<file path="config.mk">
export PLATFORM = asap7
export DESIGN_NAME = tie_fifo_queue_param_flat
export DESIGN_NICKNAME = d
export VERILOG_FILES = /design/src/rtl/tie_fifo_queue_param_if.sv /design/src/rtl/tie_fifo_queue_param.sv /design/src/flat_wrapper.sv
export SDC_FILE = /design/constraint.sdc
export NUM_CORES = 1
export LEC_CHECK = 0
export BUFFER_PORTS_ARGS = -buffer_cell BUFx4_ASAP7_75t_R
export CORE_MARGIN = 1
export CORE_UTILIZATION = 54
export CORNER = TC
export CTS_CLUSTER_SIZE = 25
export DETAILED_ROUTE_END_ITERATION = 16
export PLACE_DENSITY_LB_ADDON = 0.08
export SETUP_SLACK_MARGIN = 30.0
export SYNTH_ARGS = -nofsm -noshare
export SYNTH_HDL_FRONTEND = slang
export SYNTH_SLANG_ARGS = --single-unit
</file>
<file path="constraint.sdc">
# times in ps, capacitances in fF
create_clock -name clk -period 280 [get_ports clk]
set_input_delay 14 -clock clk [delete_from_list [all_inputs] [get_ports clk]]
set_output_delay 14 -clock clk [all_outputs]
set_load 2 [all_outputs]
</file>
<file path="src/rtl/tie_fifo_queue_param_if.sv">
// Handshake/status bundle between a TIE FIFO producer/consumer pair and the queue.
interface tie_fifo_queue_param_if #(
  parameter int WIDTH = 32,
  parameter int DEPTH = 3
);
  localparam int CW = $clog2(DEPTH + 1);

  logic             push_req;
  logic [WIDTH-1:0] push_data;
  logic             full;
  logic             pop_req;
  logic [WIDTH-1:0] pop_data;
  logic             empty;
  logic [CW-1:0]    count;
  logic             almost_full;
  logic             almost_empty;
  logic             err_clr;
  logic             overflow;
  logic             underflow;

  modport master (
    output push_req, push_data, pop_req, err_clr,
    input  full, pop_data, empty, count, almost_full, almost_empty, overflow, underflow
  );

  modport slave (
    input  push_req, push_data, pop_req, err_clr,
    output full, pop_data, empty, count, almost_full, almost_empty, overflow, underflow
  );
endinterface

</file>
<file path="src/rtl/tie_fifo_queue_param.sv">
// Show-ahead FIFO for inter-processor TIE queues: arbitrary depth, occupancy count,
// almost-full/empty thresholds and sticky overflow/underflow errors.
module tie_fifo_queue_param #(
  parameter int WIDTH        = 32,
  parameter int DEPTH        = 3,
  parameter int AF_LEVEL     = 2,
  parameter int AE_LEVEL     = 1,
  parameter bit PUSH_ON_FULL = 1'b0
) (
  input logic                  clk,
  input logic                  rst,
  tie_fifo_queue_param_if.slave q
);
  localparam int CW = $clog2(DEPTH + 1);
  localparam int PW = (DEPTH > 1) ? $clog2(DEPTH) : 1;
  localparam logic [PW-1:0] LAST = PW'(DEPTH - 1);

  logic [WIDTH-1:0] store [DEPTH];
  logic [PW-1:0]    wp, rp;
  logic [CW-1:0]    count;
  logic             ovf, udf;
  logic             pop_ok, push_ok;

  // Flags come straight from the registered count, so they never glitch on request inputs.
  assign q.count        = count;
  assign q.empty        = (count == '0);
  assign q.full         = (count == CW'(DEPTH));
  assign q.almost_full  = (count >= CW'(AF_LEVEL));
  assign q.almost_empty = (count <= CW'(AE_LEVEL));
  assign q.overflow     = ovf;
  assign q.underflow    = udf;
  assign q.pop_data     = store[rp];

  assign pop_ok  = q.pop_req & ~q.empty;
  assign push_ok = q.push_req & (~q.full | (PUSH_ON_FULL & pop_ok));

  // Storage carries no reset; only pointers and count define validity.
  always_ff @(posedge clk) begin
    if (push_ok) store[wp] <= q.push_data;
  end

  always_ff @(posedge clk or posedge rst) begin
    if (rst) begin
      wp    <= '0;
      rp    <= '0;
      count <= '0;
      ovf   <= 1'b0;
      udf   <= 1'b0;
    end else begin
      if (push_ok) wp <= (wp == LAST) ? '0 : wp + PW'(1);
      if (pop_ok)  rp <= (rp == LAST) ? '0 : rp + PW'(1);
      case ({push_ok, pop_ok})
        2'b10:   count <= count + CW'(1);
        2'b01:   count <= count - CW'(1);
        default: count <= count;
      endcase
      // A fresh error in the clearing cycle keeps the flag set.
      ovf <= (q.push_req & ~push_ok) | (ovf & ~q.err_clr);
      udf <= (q.pop_req & q.empty)   | (udf & ~q.err_clr);
    end
  end
endmodule

</file>
<file path="src/flat_wrapper.sv">
// flat-port wrapper written by rule: the top's interface ports become plain ports
module tie_fifo_queue_param_flat 
#(
  parameter int WIDTH        = 32,
  parameter int DEPTH        = 3,
  parameter int AF_LEVEL     = 2,
  parameter int AE_LEVEL     = 1,
  parameter bit PUSH_ON_FULL = 1'b0
)
  (clk, rst, q_push_req, q_push_data, q_pop_req, q_err_clr, q_full, q_pop_data, q_empty, q_count, q_almost_full, q_almost_empty, q_overflow, q_underflow);
  tie_fifo_queue_param_if #(.WIDTH(WIDTH), .DEPTH(DEPTH)) q_i ();
  input logic clk;
  input logic rst;
  input wire logic [$bits(q_i.push_req)-1:0] q_push_req;
  input wire logic [$bits(q_i.push_data)-1:0] q_push_data;
  input wire logic [$bits(q_i.pop_req)-1:0] q_pop_req;
  input wire logic [$bits(q_i.err_clr)-1:0] q_err_clr;
  output wire logic [$bits(q_i.full)-1:0] q_full;
  output wire logic [$bits(q_i.pop_data)-1:0] q_pop_data;
  output wire logic [$bits(q_i.empty)-1:0] q_empty;
  output wire logic [$bits(q_i.count)-1:0] q_count;
  output wire logic [$bits(q_i.almost_full)-1:0] q_almost_full;
  output wire logic [$bits(q_i.almost_empty)-1:0] q_almost_empty;
  output wire logic [$bits(q_i.overflow)-1:0] q_overflow;
  output wire logic [$bits(q_i.underflow)-1:0] q_underflow;
  assign q_i.push_req = q_push_req;
  assign q_i.push_data = q_push_data;
  assign q_i.pop_req = q_pop_req;
  assign q_i.err_clr = q_err_clr;
  assign q_full = q_i.full;
  assign q_pop_data = q_i.pop_data;
  assign q_empty = q_i.empty;
  assign q_count = q_i.count;
  assign q_almost_full = q_i.almost_full;
  assign q_almost_empty = q_i.almost_empty;
  assign q_overflow = q_i.overflow;
  assign q_underflow = q_i.underflow;
  tie_fifo_queue_param #(.WIDTH(WIDTH), .DEPTH(DEPTH), .AF_LEVEL(AF_LEVEL), .AE_LEVEL(AE_LEVEL), .PUSH_ON_FULL(PUSH_ON_FULL)) u_core (.clk(clk), .rst(rst), .q(q_i));
endmodule
</file>
# Word level (Yosys, flattened, before mapping)
# Memory sizes are Yosys's and may differ from the RTL's.
# Index checks and enable logic that the tools add are counted.
# Widths: inputs -> output; s select.
# totals
ram_bits,96
reg_bits,8
n_memories,1
out_inout_bits,40
in_bits,37
# mem_list
memory,depth,width,rd,rd_clocked_by_memory_dff,write_ports,line_no,rtl
u_core.store,3,32,1,0,1,tie_fifo_queue_param.sv:18,logic [WIDTH-1:0] store [DEPTH];
# classes
n_eq_ne,5
add_sub_neg,4
n_mux,5
reduce_logical,2
order_cmp,2
bitwise_logic,12
# op_table
operator,count
$eq 2x2->1 const B,4
$add 2x1->2 const B,3
$and 1x1->1,6
$mux 2,2
$not 1->1,4
$pmux 2 s2,1
$eq 2x1->1 const B,1
$ge 2x2->1 const B,1
$le 2x1->1 const B,1
$logic_not 2->1,1
$mux 1,2
$or 1x1->1,2
$reduce_bool 2->1,1
$sub 2x1->2 const B,1

# Depth between registers and ports, before layout
# Gate-level depths: netlist of the first run.
# depth
word_depth,6
ltp_mapped,7
ltp_nobuf,4

# Least setup slack after synthesis of the first run
# Ideal clock, no wire load.
# synth_path
kind,reg2reg
from,"register u_core.count[1], in the netlist u_core.q.count[1]"
to,memory u_core.store[0][3]
path_stages_with_launch,7
arrival_time_ps,221.9
setup_slack_ps,38.3
synth_period_minus_slack_ps,241.7
t_required_ps,260.2
path_buffers,3
path_cell_list,DFFASRHQNx1 BUFx4f OA21x2 AND3x2 BUFx12f BUFx3 AO21x1
# synth_between
elab_chain_len,5
# synth_rtl
item,line_no,rtl
start: declaration,tie_fifo_queue_param.sv:20,logic [CW-1:0] count;
start signal: assignment,tie_fifo_queue_param.sv:53,2'b10: count <= count + CW'(1);
start signal: assignment,tie_fifo_queue_param.sv:54,2'b01: count <= count - CW'(1);
start signal: assignment,tie_fifo_queue_param.sv:55,default: count <= count;
$eq 2x2->1,tie_fifo_queue_param.sv:27,assign q.full = (count == CW'(DEPTH));
$not 1->1,tie_fifo_queue_param.sv:35,assign push_ok = q.push_req & (~q.full | (PUSH_ON_FULL & pop_ok));
$and 1x1->1,tie_fifo_queue_param.sv:35,
$mux 1,tie_fifo_queue_param.sv:39,if (push_ok) store[wp] <= q.push_data;
$mux 1 (implied by the code),tie_fifo_queue_param.sv:39,
end: declaration,tie_fifo_queue_param.sv:18,
# Every way passes these cells.

# Worst setup path after layout of the first run
# layout_path
from,register u_core.rp[0]
to,output q_pop_data[21]
# layout_between
elab_chain_len,1
# layout_rtl
item,line_no,rtl
start: declaration,tie_fifo_queue_param.sv:19,"logic [PW-1:0] wp, rp;"
start signal: assignment,tie_fifo_queue_param.sv:51,if (pop_ok) rp <= (rp == LAST) ? '0 : rp + PW'(1);
$mem_v2 3x32,n/a,
end: declaration,flat_wrapper.sv:19,output wire logic [$bits(q_i.pop_data)-1:0] q_pop_data;
# Every way passes these cells.

==> impl_metrics.py, run 1 <==
metrics = {
    "synthesis": {
        "yosys.area.top_type": "DFFHQNx1",
        "yosysWarnings": 1,
        "ys_seq_area_frac": 0.451,
        "synthCells": 532,
        "synth_area_um2": 68.8,
        "avgSynthCellArea_um2": 0.129,
        "synthTopCellsByArea": "DFFHQNx1 41%, NOR2x1 12%, AO21x2 11%",
        "synth_top_area_frac": 0.407,
        "yosysUniqueCellTypes": 21,
        "ys_ff_latch": 104,
    },
    "critical_path": {
        "slowest_delay_ps": 63,
        "r2r-end": "u_core.store[1][17]",
        "crit_slowest_cell": "DFFASRHQNx1",
        "cp-end-kind": "primary output",
        "cp.required_ps": 266,
        "crit_buf_inv": 3,
        "worstReg2RegStart": "u_core.wp[0]",
        "worstSetupPathType": "register to primary output",
        "arrival_ps": 278,
        "critPathLaunchType": "register",
        "crit_top_cell": "BUFx6f",
        "reg2reg_depth": 5,
        "r2r_slack_ps": 39,
        "path_cells": "BUFx6f -> BUFx6f -> NAND2x1 -> OA211x2 -> AO21x1 -> BUFx4",
        "path_max_fanout": 9,
        "crit_family": "buffers and inverters",
    },
    "drt": {
        "via_per_inst": 6.19,
        "ant_nets": 0,
        "drc": 0,
        "first_pass_iters": 3,
        "drtIter0Drc": 142,
        "wl_mm": 1.25,
        "wl_per_cell_um": 1.62,
        "vias": 4762,
    },
    "timing": {
        "slew_headroom": 0.693,
        "post-route-period-util": 1.04,
        "worst_pin_slew_ps": 98.4,
        "setup_viol": 32,
        "slew_viol_final": 0,
        "fmax_ghz": 3.43,
        "hold_violations": 0,
        "final.min_clock_period_ps": 292,
        "finalClockSkew_ps": 4.23,
        "timing.final.ws_setup_ps": -11.6,
        "holdWs_ps": 4.97,
        "rsz0062_at_grt": "yes",
    },
    "clock_tree": {
        "clk_pin_slew_ps": 30,
        "cts_root_buf": "BUFx4",
        "cts.sinks": 104,
        "htree_num_levels": 3,
        "numCtsBuffers": 9,
        "clk_path_buf_depth": 2,
        "cts_tree": "built",
        "clock_latency_ps": 66,
    },
    "final_layout": {
        "area_delta_synth_final_pct": 23.1,
        "final_area_um2": 84.8,
        "fin_nets": 719,
        "final_common_cell": "NOR2x1",
        "num_antenna_cells": 0,
        "final_layout_size_suffix_gt1_frac": 0.438,
        "final_cell_mix": "97 x NOR2x1, 96 x DFFHQNx1, 77 x INVx1",
    },
    "power": {
        "finalPower_mw": 2.66,
        "p_per_area_mw_per_mm2": 31400,
        "ir_drop_v": 0.0179,
        "p_leak_nw": 69.6,
    },
    "floorplan": {
        "start_util": 0.554,
        "core_um2": 124,
        "die-width_um": 13.3,
        "num_rows": 41,
        "dieArea_um2": 177,
        "ios": 77,
        "die_h_um": 13.3,
    },
    "global_routing": {
        "track_usage": 0.0885,
        "grt_max_degree": 53,
        "overflow": 0,
        "grt_pass1_vias": 4718,
        "grt_pass1_wl_mm": 2.08,
    },
    "placed_design": {
        "placed_area_um2": 76.0,
        "dp_hpwl_um": 749,
        "io_buffers": 76,
        "gp_congestion": 0.504,
    },
    "run_status": {
        "outcome": "finished with violations",
        "violations": "negative setup slack",
    },
    "min_path": {
        "hold_path_depth": 5,
        "holdCritPathClass": "primary input to register",
        "holdPathEnd": "u_core.q.overflow",
        "min-delay-start": "q_err_clr",
    },
    "flow_run": {
        "maxCapViolations": 0,
    },
}
## tightest hold or removal path, cell delays in order
cell and delay [ps]:
BUFx2 13, BUFx4 21, BUFx2 16, INVx1 7, AO32x1 19
## kinds of logic (layout without fill, tap and decap cells)
family,count (synthesis),after routing,synth area share
AOI/OAI and AO/OA,173,173,0.251
buffers and inverters,114,262,0.119
DFF,104,104,0.451
other,1,8,0.000635
and+or+nand+nor,140,140,0.179
## how the worst max path moves through the flow
stage,endpoint,depth (start not counted),from
3_5_place_dp,q_pop_data[31],5,u_core.rp[0]
4_1_cts,q_pop_data[21],6,u_core.rp[0]
5_1_grt,q_pop_data[7],6,u_core.rp[0]
3_3_place_gp,q_pop_data[1],5,u_core.rp[0]
6_report,q_pop_data[21],6,u_core.rp[0]
2_1_floorplan,u_core.store[0][3],6,u_core.q.count[1]
## routing by layer
layer	track usage	vias up	routed length [um]
M2	0.191	2507	502
M1	-	1995	-
M7	0	-	0
M5	0.0362	0	52
M6	0	0	0
M3	0.180	205	596
M4	0.0269	55	97
## where the power goes
| part | total [mW] | internal [mW] | switching (mW) |
|---|---|---|---|
| Clock | 0.268 | 0.118 | 0.151 |
| Sequential | 0.995 | 0.835 | 0.159 |
| Combinational | 1.40 | 0.821 | 0.578 |
## cell usage after synthesis, drive strengths merged
cell and number:
OA211 32, OA21 6, OR2 1, NOR2 97, BUF 37, DFFHQN 96
INV 77, AND3 4, NAND2 35, OR4 1, DFFASRHQN 8, AO21 133
AND4 2, TIEHI 1, AO32 2
## area by class of cell
cell class	instances	area (um2)
clock buffers	11	1.56
clock inverters	5	0.423
fillers	672	39.6
inverters	77	3.37
multi-input cells	313	29.7
flip-flops and latches	104	31.0
well taps	82	2.39
tie cells	8	0.350
repair buffers	169	16.0
## through the flow
step / worst slack [ps] / std cells / utilization / TNS, ps
after floorplan: 38.3 / 539 / - / 0
after global placement: 48.0 / 673 / 0.611 / 0
after detailed placement: 44.2 / 673 / 0.611 / 0
after CTS: -13.3 / 768 / 0.680 / -297
after global routing: -22.9 / 769 / 0.682 / -625
final: -11.6 / 769 / 0.682 / -242
## sequential cells by signal, summed over array words and instances, names as in the netlist
signal / count
u_core.rp: 2
u_core.q.count: 2
u_core.wp: 2
u_core.store: 96
u_core.q.underflow: 1
u_core.q.overflow: 1
## what timing repair did
item                                   4_1_cts  5_1_grt
setup buffers                                1        0
cloned                                       4        1
setup endpoints to repair                   32       33
endpoints found under the hold margin      109        0
hold buffers                                74        0
gates resized for setup                     26        6
Power figures use the tool's default switching activity.
==> inputs of run 2 (changes only) <==
CORE_ASPECT_RATIO = 1.75   (was unset)
PLACE_DENSITY = 0.77   (was unset)
PLACE_DENSITY_LB_ADDON = unset   (was 0.08)
==> run 2 against run 1 <==
Against the previous run:
- the flow still finishes with violations (negative setup slack)
- worst hold slack got worse by 0.11 ps
- power rose by 3.0%
- sequential share of layout area fell by 1.1 points
- critical endpoint is now q_pop_data[8]
- largest power group unchanged
- highest routed layer unchanged
==> impl_metrics.py, run 2 (synthesized netlist as in run 1, its figures left out) <==
metrics = {
    "drt": {
        "first_pass_iters": 3,
        "wl_m2_um": 459,
        "m3_length_um": 689,
        "wl_per_cell_um": 1.60,
        "ant_nets": 0,
        "vias": 4762,
        "drtIter0Drc": 113,
        "via_per_inst": 5.97,
        "wl_mm": 1.28,
        "dr_wl_m4_um": 84,
        "drc": 0,
    },
    "global_routing": {
        "overflow": 0,
        "track_usage": 0.0923,
        "grt_pass1_vias": 4916,
        "grt_max_degree": 51,
        "grt_pass1_wl_mm": 2.16,
    },
    "critical_path": {
        "crit_slowest_cell": "DFFASRHQNx1",
        "path_max_fanout": 8,
        "crit_buf_inv": 3,
        "cp-startpoint": "u_core.rp[0]",
        "r2r_slack_ps": 42,
        "crit_family": "buffers and inverters",
        "critPathLaunchType": "register",
        "cp.required_ps": 266,
        "path_cells": "BUFx6f -> BUFx12f -> NAND2x2 -> OA211x2 -> AO21x1 -> BUFx4f",
        "slowest_delay_ps": 66,
        "reg2reg_depth": 5,
        "r2r-end": "u_core.store[0][30]",
        "cp-end-kind": "primary output",
        "arrival_ps": 280,
        "worstSetupPathType": "register to primary output",
        "worstReg2RegStart": "u_core.q.count[1]",
    },
    "placed_design": {
        "place_ws_ps": 44.9,
        "io_buffers": 76,
        "dp.cells": 701,
        "dp_hpwl_um": 789,
        "gp_congestion": 0.533,
    },
    "clock_tree": {
        "cts.sinks": 104,
        "numCtsBuffers": 9,
        "cts_tree": "built",
        "cts_root_buf": "BUFx4",
        "htree_num_levels": 3,
        "clk_pin_slew_ps": 29,
        "clk_path_buf_depth": 2,
        "clock_latency_ps": 66,
    },
    "power": {
        "p_per_area_mw_per_mm2": 31400,
        "p_int_mw": 1.81,
        "power_switching_mw": 0.930,
        "comb_power_share": 0.534,
        "switching_share": 0.339,
        "power.share.clock": 0.099,
        "p_leak_nw": 71.5,
        "ir_drop_v": 0.00762,
        "power_frac_seq": 0.367,
    },
    "final_layout": {
        "final_cell_mix": "97 x NOR2x1, 96 x DFFHQNx1, 77 x INVx1",
        "final_layout_size_suffix_gt1_frac": 0.456,
        "fin_cells": 798,
        "area_delta_synth_final_pct": 26.8,
        "nFillCells": 642,
        "num_antenna_cells": 0,
        "largest_register_ffs": 96,
        "fin_nets": 720,
        "largest-register": "u_core.store",
        "final_common_cell": "NOR2x1",
        "final_util": 0.693,
    },
    "timing": {
        "hold_violations": 0,
        "timing.final.ws_setup_ps": -14.3,
        "setup_viol": 32,
        "final.min_clock_period_ps": 294,
        "worst_pin_slew_ps": 104,
        "holdWs_ps": 4.86,
        "rsz0062_at_grt": "yes",
        "finalClockSkew_ps": 4.25,
        "fmax_ghz": 3.40,
        "slew_viol_final": 0,
        "post-route-period-util": 1.05,
        "slew_headroom": 0.676,
    },
    "min_path": {
        "holdCritPathClass": "primary input to asynchronous set/reset pin",
    },
    "run_status": {
        "outcome": "finished with violations",
        "violations": "negative setup slack",
    },
    "floorplan": {
        "ios": 77,
        "num_rows": 55,
        "start_util": 0.547,
        "die_h_um": 16.9,
        "die-width_um": 10.5,
        "core_um2": 126,
        "dieArea_um2": 178,
    },
    "flow_run": {
        "maxCapViolations": 0,
    },
}
-- run 2: cell types whose count changed in the layout (fill, tap and decap cells not counted), sizes merged --
cell,previous run,this run
CKINVDC,0,1
INV,82,80
BUF,180,182
-- run 2: repair_timing --
item                                    in CTS  in global routing
endpoints found under the hold margin      109                  0
hold buffers                                74                  0
cloned                                       6                  0
pin swaps                                    3                  3
endpoints found under the setup margin      32                 33
setup buffers                                1                  0
resized for setup                           56                 13
-- run 2: cell type report --
class	instances	area [um2]	share of cell area
Inverter	77	3.37	0.0386
Timing Repair Buffer	170	16.7	0.192
Sequential cell	104	31.0	0.355
Clock inverter	4	0.569	0.00651
Tap cell	110	3.21	0.0367
Tie cell	8	0.350	0.00401
Clock buffer	12	1.68	0.0192
Multi-Input combinational cell	313	30.4	0.348
-- run 2: worst max path at each step --
stage                                    end  cells after the start  slack [ps]
after global routing           q_pop_data[8]                      6         -26
after floorplan           u_core.store[0][3]                      6          38
after CTS                     q_pop_data[18]                      5         -15
final                          q_pop_data[8]                      6         -14
after global placement         q_pop_data[0]                      5          46
after detailed placement      q_pop_data[17]                      5          45
-- run 2: power by group through the flow --
stage          Sequential (mW)  Combinational (mW)  Clock (mW)
2_1_floorplan             1.00                1.07           0
3_3_place_gp              1.01                1.31           0
3_5_place_dp              1.02                1.32           0
4_1_cts                   1.00                1.46       0.275
5_1_grt                   1.02                1.53       0.287
6_report                  1.01                1.46       0.272
-- run 2: worst reg2reg max path: cells and delay by family, from the launching register on --
| family | cells | stage delay, ps |
|---|---|---|
| flops | 1 | 64 |
| buf+inv | 1 | 49 |
| compound gates | 2 | 55 |
| simple gates | 2 | 69 |
-- run 2: routing by layer --
metal	global-route usage	part of all wire	vias up
M6	0	0	0
M2	0.181	0.36	2502
M7	0	0	-
M1	-	-	1997
M3	0.211	0.54	210
M5	0.0293	0.036	0
M4	0.0225	0.066	53
-- run 2: per-stage QoR --
stage	instance area, um2	setup TNS (ps)	total power, mW
final	87.3	-341	2.74
after CTS	86.7	-347	2.73
after detailed placement	76.7	0	2.34
after global routing	87.3	-687	2.84
after floorplan	69.2	0	2.08
after global placement	76.7	0	2.32
==> inputs of run 3 (changes only) <==
--- a/config.mk
+++ b/config.mk
@@ -9,6 +9,5 @@
 export CORE_ASPECT_RATIO = 1.75
-export CORE_MARGIN = 1
 export CORE_UTILIZATION = 54
 export CORNER = TC
-export CTS_CLUSTER_SIZE = 25
+export CTS_CLUSTER_SIZE = 28
 export DETAILED_ROUTE_END_ITERATION = 16
==> constraint.sdc (replaced) <==
# times in ps, capacitances in fF
create_clock -name clk -period 280 [get_ports clk]
set_input_delay 28 -clock clk [delete_from_list [all_inputs] [get_ports clk]]
set_output_delay 28 -clock clk [all_outputs]
set_load 2 [all_outputs]
==> run 3 against run 2 <==
Against the previous run:
- critical endpoint is now q_pop_data[18]
- critical path depth decreased by 1
- routed wire length decreased by 7.8%
- clock power increased by 9.2%
- register-to-register slack improved by 3 ps
- combinational power decreased by 6%
- the flow still finishes with violations (negative setup slack)
- sequential share of layout area increased by 1.6 points
- worst hold slack got worse by 2.0 ps
- sequential power about the same
- via count decreased by 3.3%
- first-iteration DRC count decreased by 8.0%
- maximum frequency decreased by 7.8%
- highest routed layer unchanged
- cell area decreased by 4.4%
==> impl_metrics.py, run 3 (synthesized netlist as in run 1, its figures left out) <==
metrics = {
    "placed_design": {
        "gp_congestion": 0.533,
        "io_buffers": 76,
        "placed_area_um2": 76.9,
        "dp_hpwl_um": 792,
        "dp.cells": 702,
    },
    "critical_path": {
        "worstSetupPathType": "register to primary output",
        "crit_path_end": "q_pop_data[18]",
        "cp.depth": 5,
        "path_cells": "BUFx12 -> NAND2x1 -> OA211x2 -> AO21x1 -> BUFx4",
        "cp-startpoint": "u_core.rp[0]",
        "critPathLaunchType": "register",
        "reg2reg_depth": 5,
        "r2r_slack_ps": 44,
        "crit_family": "buffers and inverters",
        "cp-end-kind": "primary output",
        "path_max_fanout": 56,
        "r2r-end": "u_core.store[2][4]",
        "slowest_delay_ps": 67,
        "crit_slowest_cell": "DFFASRHQNx1",
        "cp.required_ps": 252,
        "crit_buf_inv": 2,
        "arrival_ps": 291,
        "worstReg2RegStart": "u_core.q.count[1]",
    },
    "final_layout": {
        "final_layout_size_suffix_gt1_frac": 0.414,
        "fin_nets": 689,
        "largest-register": "u_core.store",
        "final_util": 0.663,
        "area_delta_synth_final_pct": 21.2,
        "num_antenna_cells": 0,
        "final_area_um2": 83.4,
        "final_cell_mix": "97 x NOR2x1, 96 x DFFHQNx1, 81 x BUFx4",
        "largest_register_ffs": 96,
        "fin_cells": 767,
        "final_common_cell": "NOR2x1",
        "nFillCells": 655,
    },
    "timing": {
        "slew_headroom": 0.720,
        "slew_viol_final": 0,
        "worst_pin_slew_ps": 89.6,
        "timing.final.ws_setup_ps": -39.2,
        "post-route-period-util": 1.14,
        "rsz0062_at_grt": "yes",
        "fmax_ghz": 3.13,
        "finalClockSkew_ps": 4.45,
        "hold_violations": 0,
        "final.min_clock_period_ps": 319,
        "setup-tns-final_ps": -966,
        "setup_viol": 32,
    },
    "power": {
        "comb_power_share": 0.514,
        "p_leak_nw": 67.3,
        "switching_share": 0.332,
        "p_per_area_mw_per_mm2": 31900,
        "power_frac_seq": 0.374,
        "finalPower_mw": 2.66,
        "power_switching_mw": 0.882,
        "power.share.clock": 0.112,
        "ir_drop_v": 0.00695,
        "p_int_mw": 1.78,
    },
    "floorplan": {
        "die-width_um": 10.5,
        "start_util": 0.547,
        "ios": 77,
        "dieArea_um2": 178,
        "num_rows": 55,
        "die_h_um": 16.9,
        "core_um2": 126,
    },
    "clock_tree": {
        "clk_path_buf_depth": 2,
        "cts_tree": "built",
        "cts.sinks": 104,
        "htree_num_levels": 3,
        "cts_root_buf": "BUFx4",
        "clock_latency_ps": 66,
        "clk_pin_slew_ps": 33,
        "numCtsBuffers": 9,
    },
    "drt": {
        "first_pass_iters": 3,
        "vias": 4603,
        "drc": 0,
        "via_per_inst": 6.00,
        "drtIter0Drc": 104,
        "wl_per_cell_um": 1.54,
        "wl_mm": 1.18,
        "ant_nets": 0,
    },
    "min_path": {
        "holdCritPathClass": "primary input to register",
    },
    "run_status": {
        "violations": "negative setup slack",
        "outcome": "finished with violations",
    },
    "global_routing": {
        "overflow": 0,
        "grt_pass1_vias": 4659,
        "grt_pass1_wl_mm": 1.95,
        "track_usage": 0.0829,
        "grt_max_degree": 57,
    },
    "flow_run": {
        "maxCapViolations": 0,
    },
}
-- run 3: cell types whose count changed in the layout (fill, tap and decap cells not counted), moves of 7 or more --
| cell | change |
|---|---|
| BUFx4 | +23 |
| NAND2x2 | -12 |
| BUFx3 | +7 |
| NAND2x1 | +12 |
| BUFx2 | -33 |
| BUFx4f | -24 |
-- run 3: power by group through the flow --
stage          logic [mW]  clock network [mW]  registers (mW)
2_1_floorplan        1.07                   0            1.00
3_3_place_gp         1.31                   0            1.01
3_5_place_dp         1.32                   0            1.02
4_1_cts              1.37               0.300           0.996
5_1_grt              1.43               0.312            1.01
6_report             1.37               0.297           0.995
-- run 3: repair_timing --
item                       4_1_cts  5_1_grt
gates resized for setup         11        2
hold endpoints to repair       108        3
cloned                           2        0
setup buffers                    4        2
pin swaps                        0        1
hold buffers                    38        3
setup endpoints to repair       35       35
-- run 3: area by class of cell --
cell class | count | area (um2) | share of cell area
tie | 8 | 0.350 | 0.00419
clock inverter | 5 | 0.700 | 0.00839
multi-input combinational | 313 | 29.7 | 0.356
clock buffer | 11 | 1.79 | 0.0215
inverter | 77 | 3.38 | 0.0405
sequential | 104 | 31.0 | 0.372
timing repair buffer | 139 | 13.3 | 0.160
tap | 110 | 3.21 | 0.0384
-- run 3: worst min-delay path, delay by kind of cell --
kind / cells / cell delay [ps]
buf+inv: 2 / 40
compound gates: 1 / 21
-- run 3: how the worst min path moves through the flow --
stage          cells past startpoint            start  slack [ps]                   to
3_5_place_dp                       2              rst          53    u_core.q.overflow
4_1_cts                            3   q_push_data[0]           2   u_core.store[0][0]
6_report                           3  q_push_data[30]           3  u_core.store[0][30]
5_1_grt                            3  q_push_data[30]         0.2  u_core.store[0][30]
2_1_floorplan                      1              rst          24    u_core.q.count[0]
3_3_place_gp                       2              rst          53    u_core.q.count[1]
-- run 3: per-layer routing --
metal | wire length, um | share of wire | track usage
M3 | 639 | 0.54 | 0.192
M2 | 419 | 0.36 | 0.151
M5 | 43 | 0.036 | 0.0275
M7 | 0 | 0 | 0
M4 | 78 | 0.066 | 0.0282
M6 | 0 | 0 | 0
-- run 3: stage by stage --
stage          hold WS [ps]  setup slack, ps
2_1_floorplan          23.6             38.3
3_3_place_gp           53.5             44.4
3_5_place_dp           52.9             42.2
4_1_cts                1.81            -33.7
5_1_grt               0.179            -45.2
6_report               2.90            -39.2
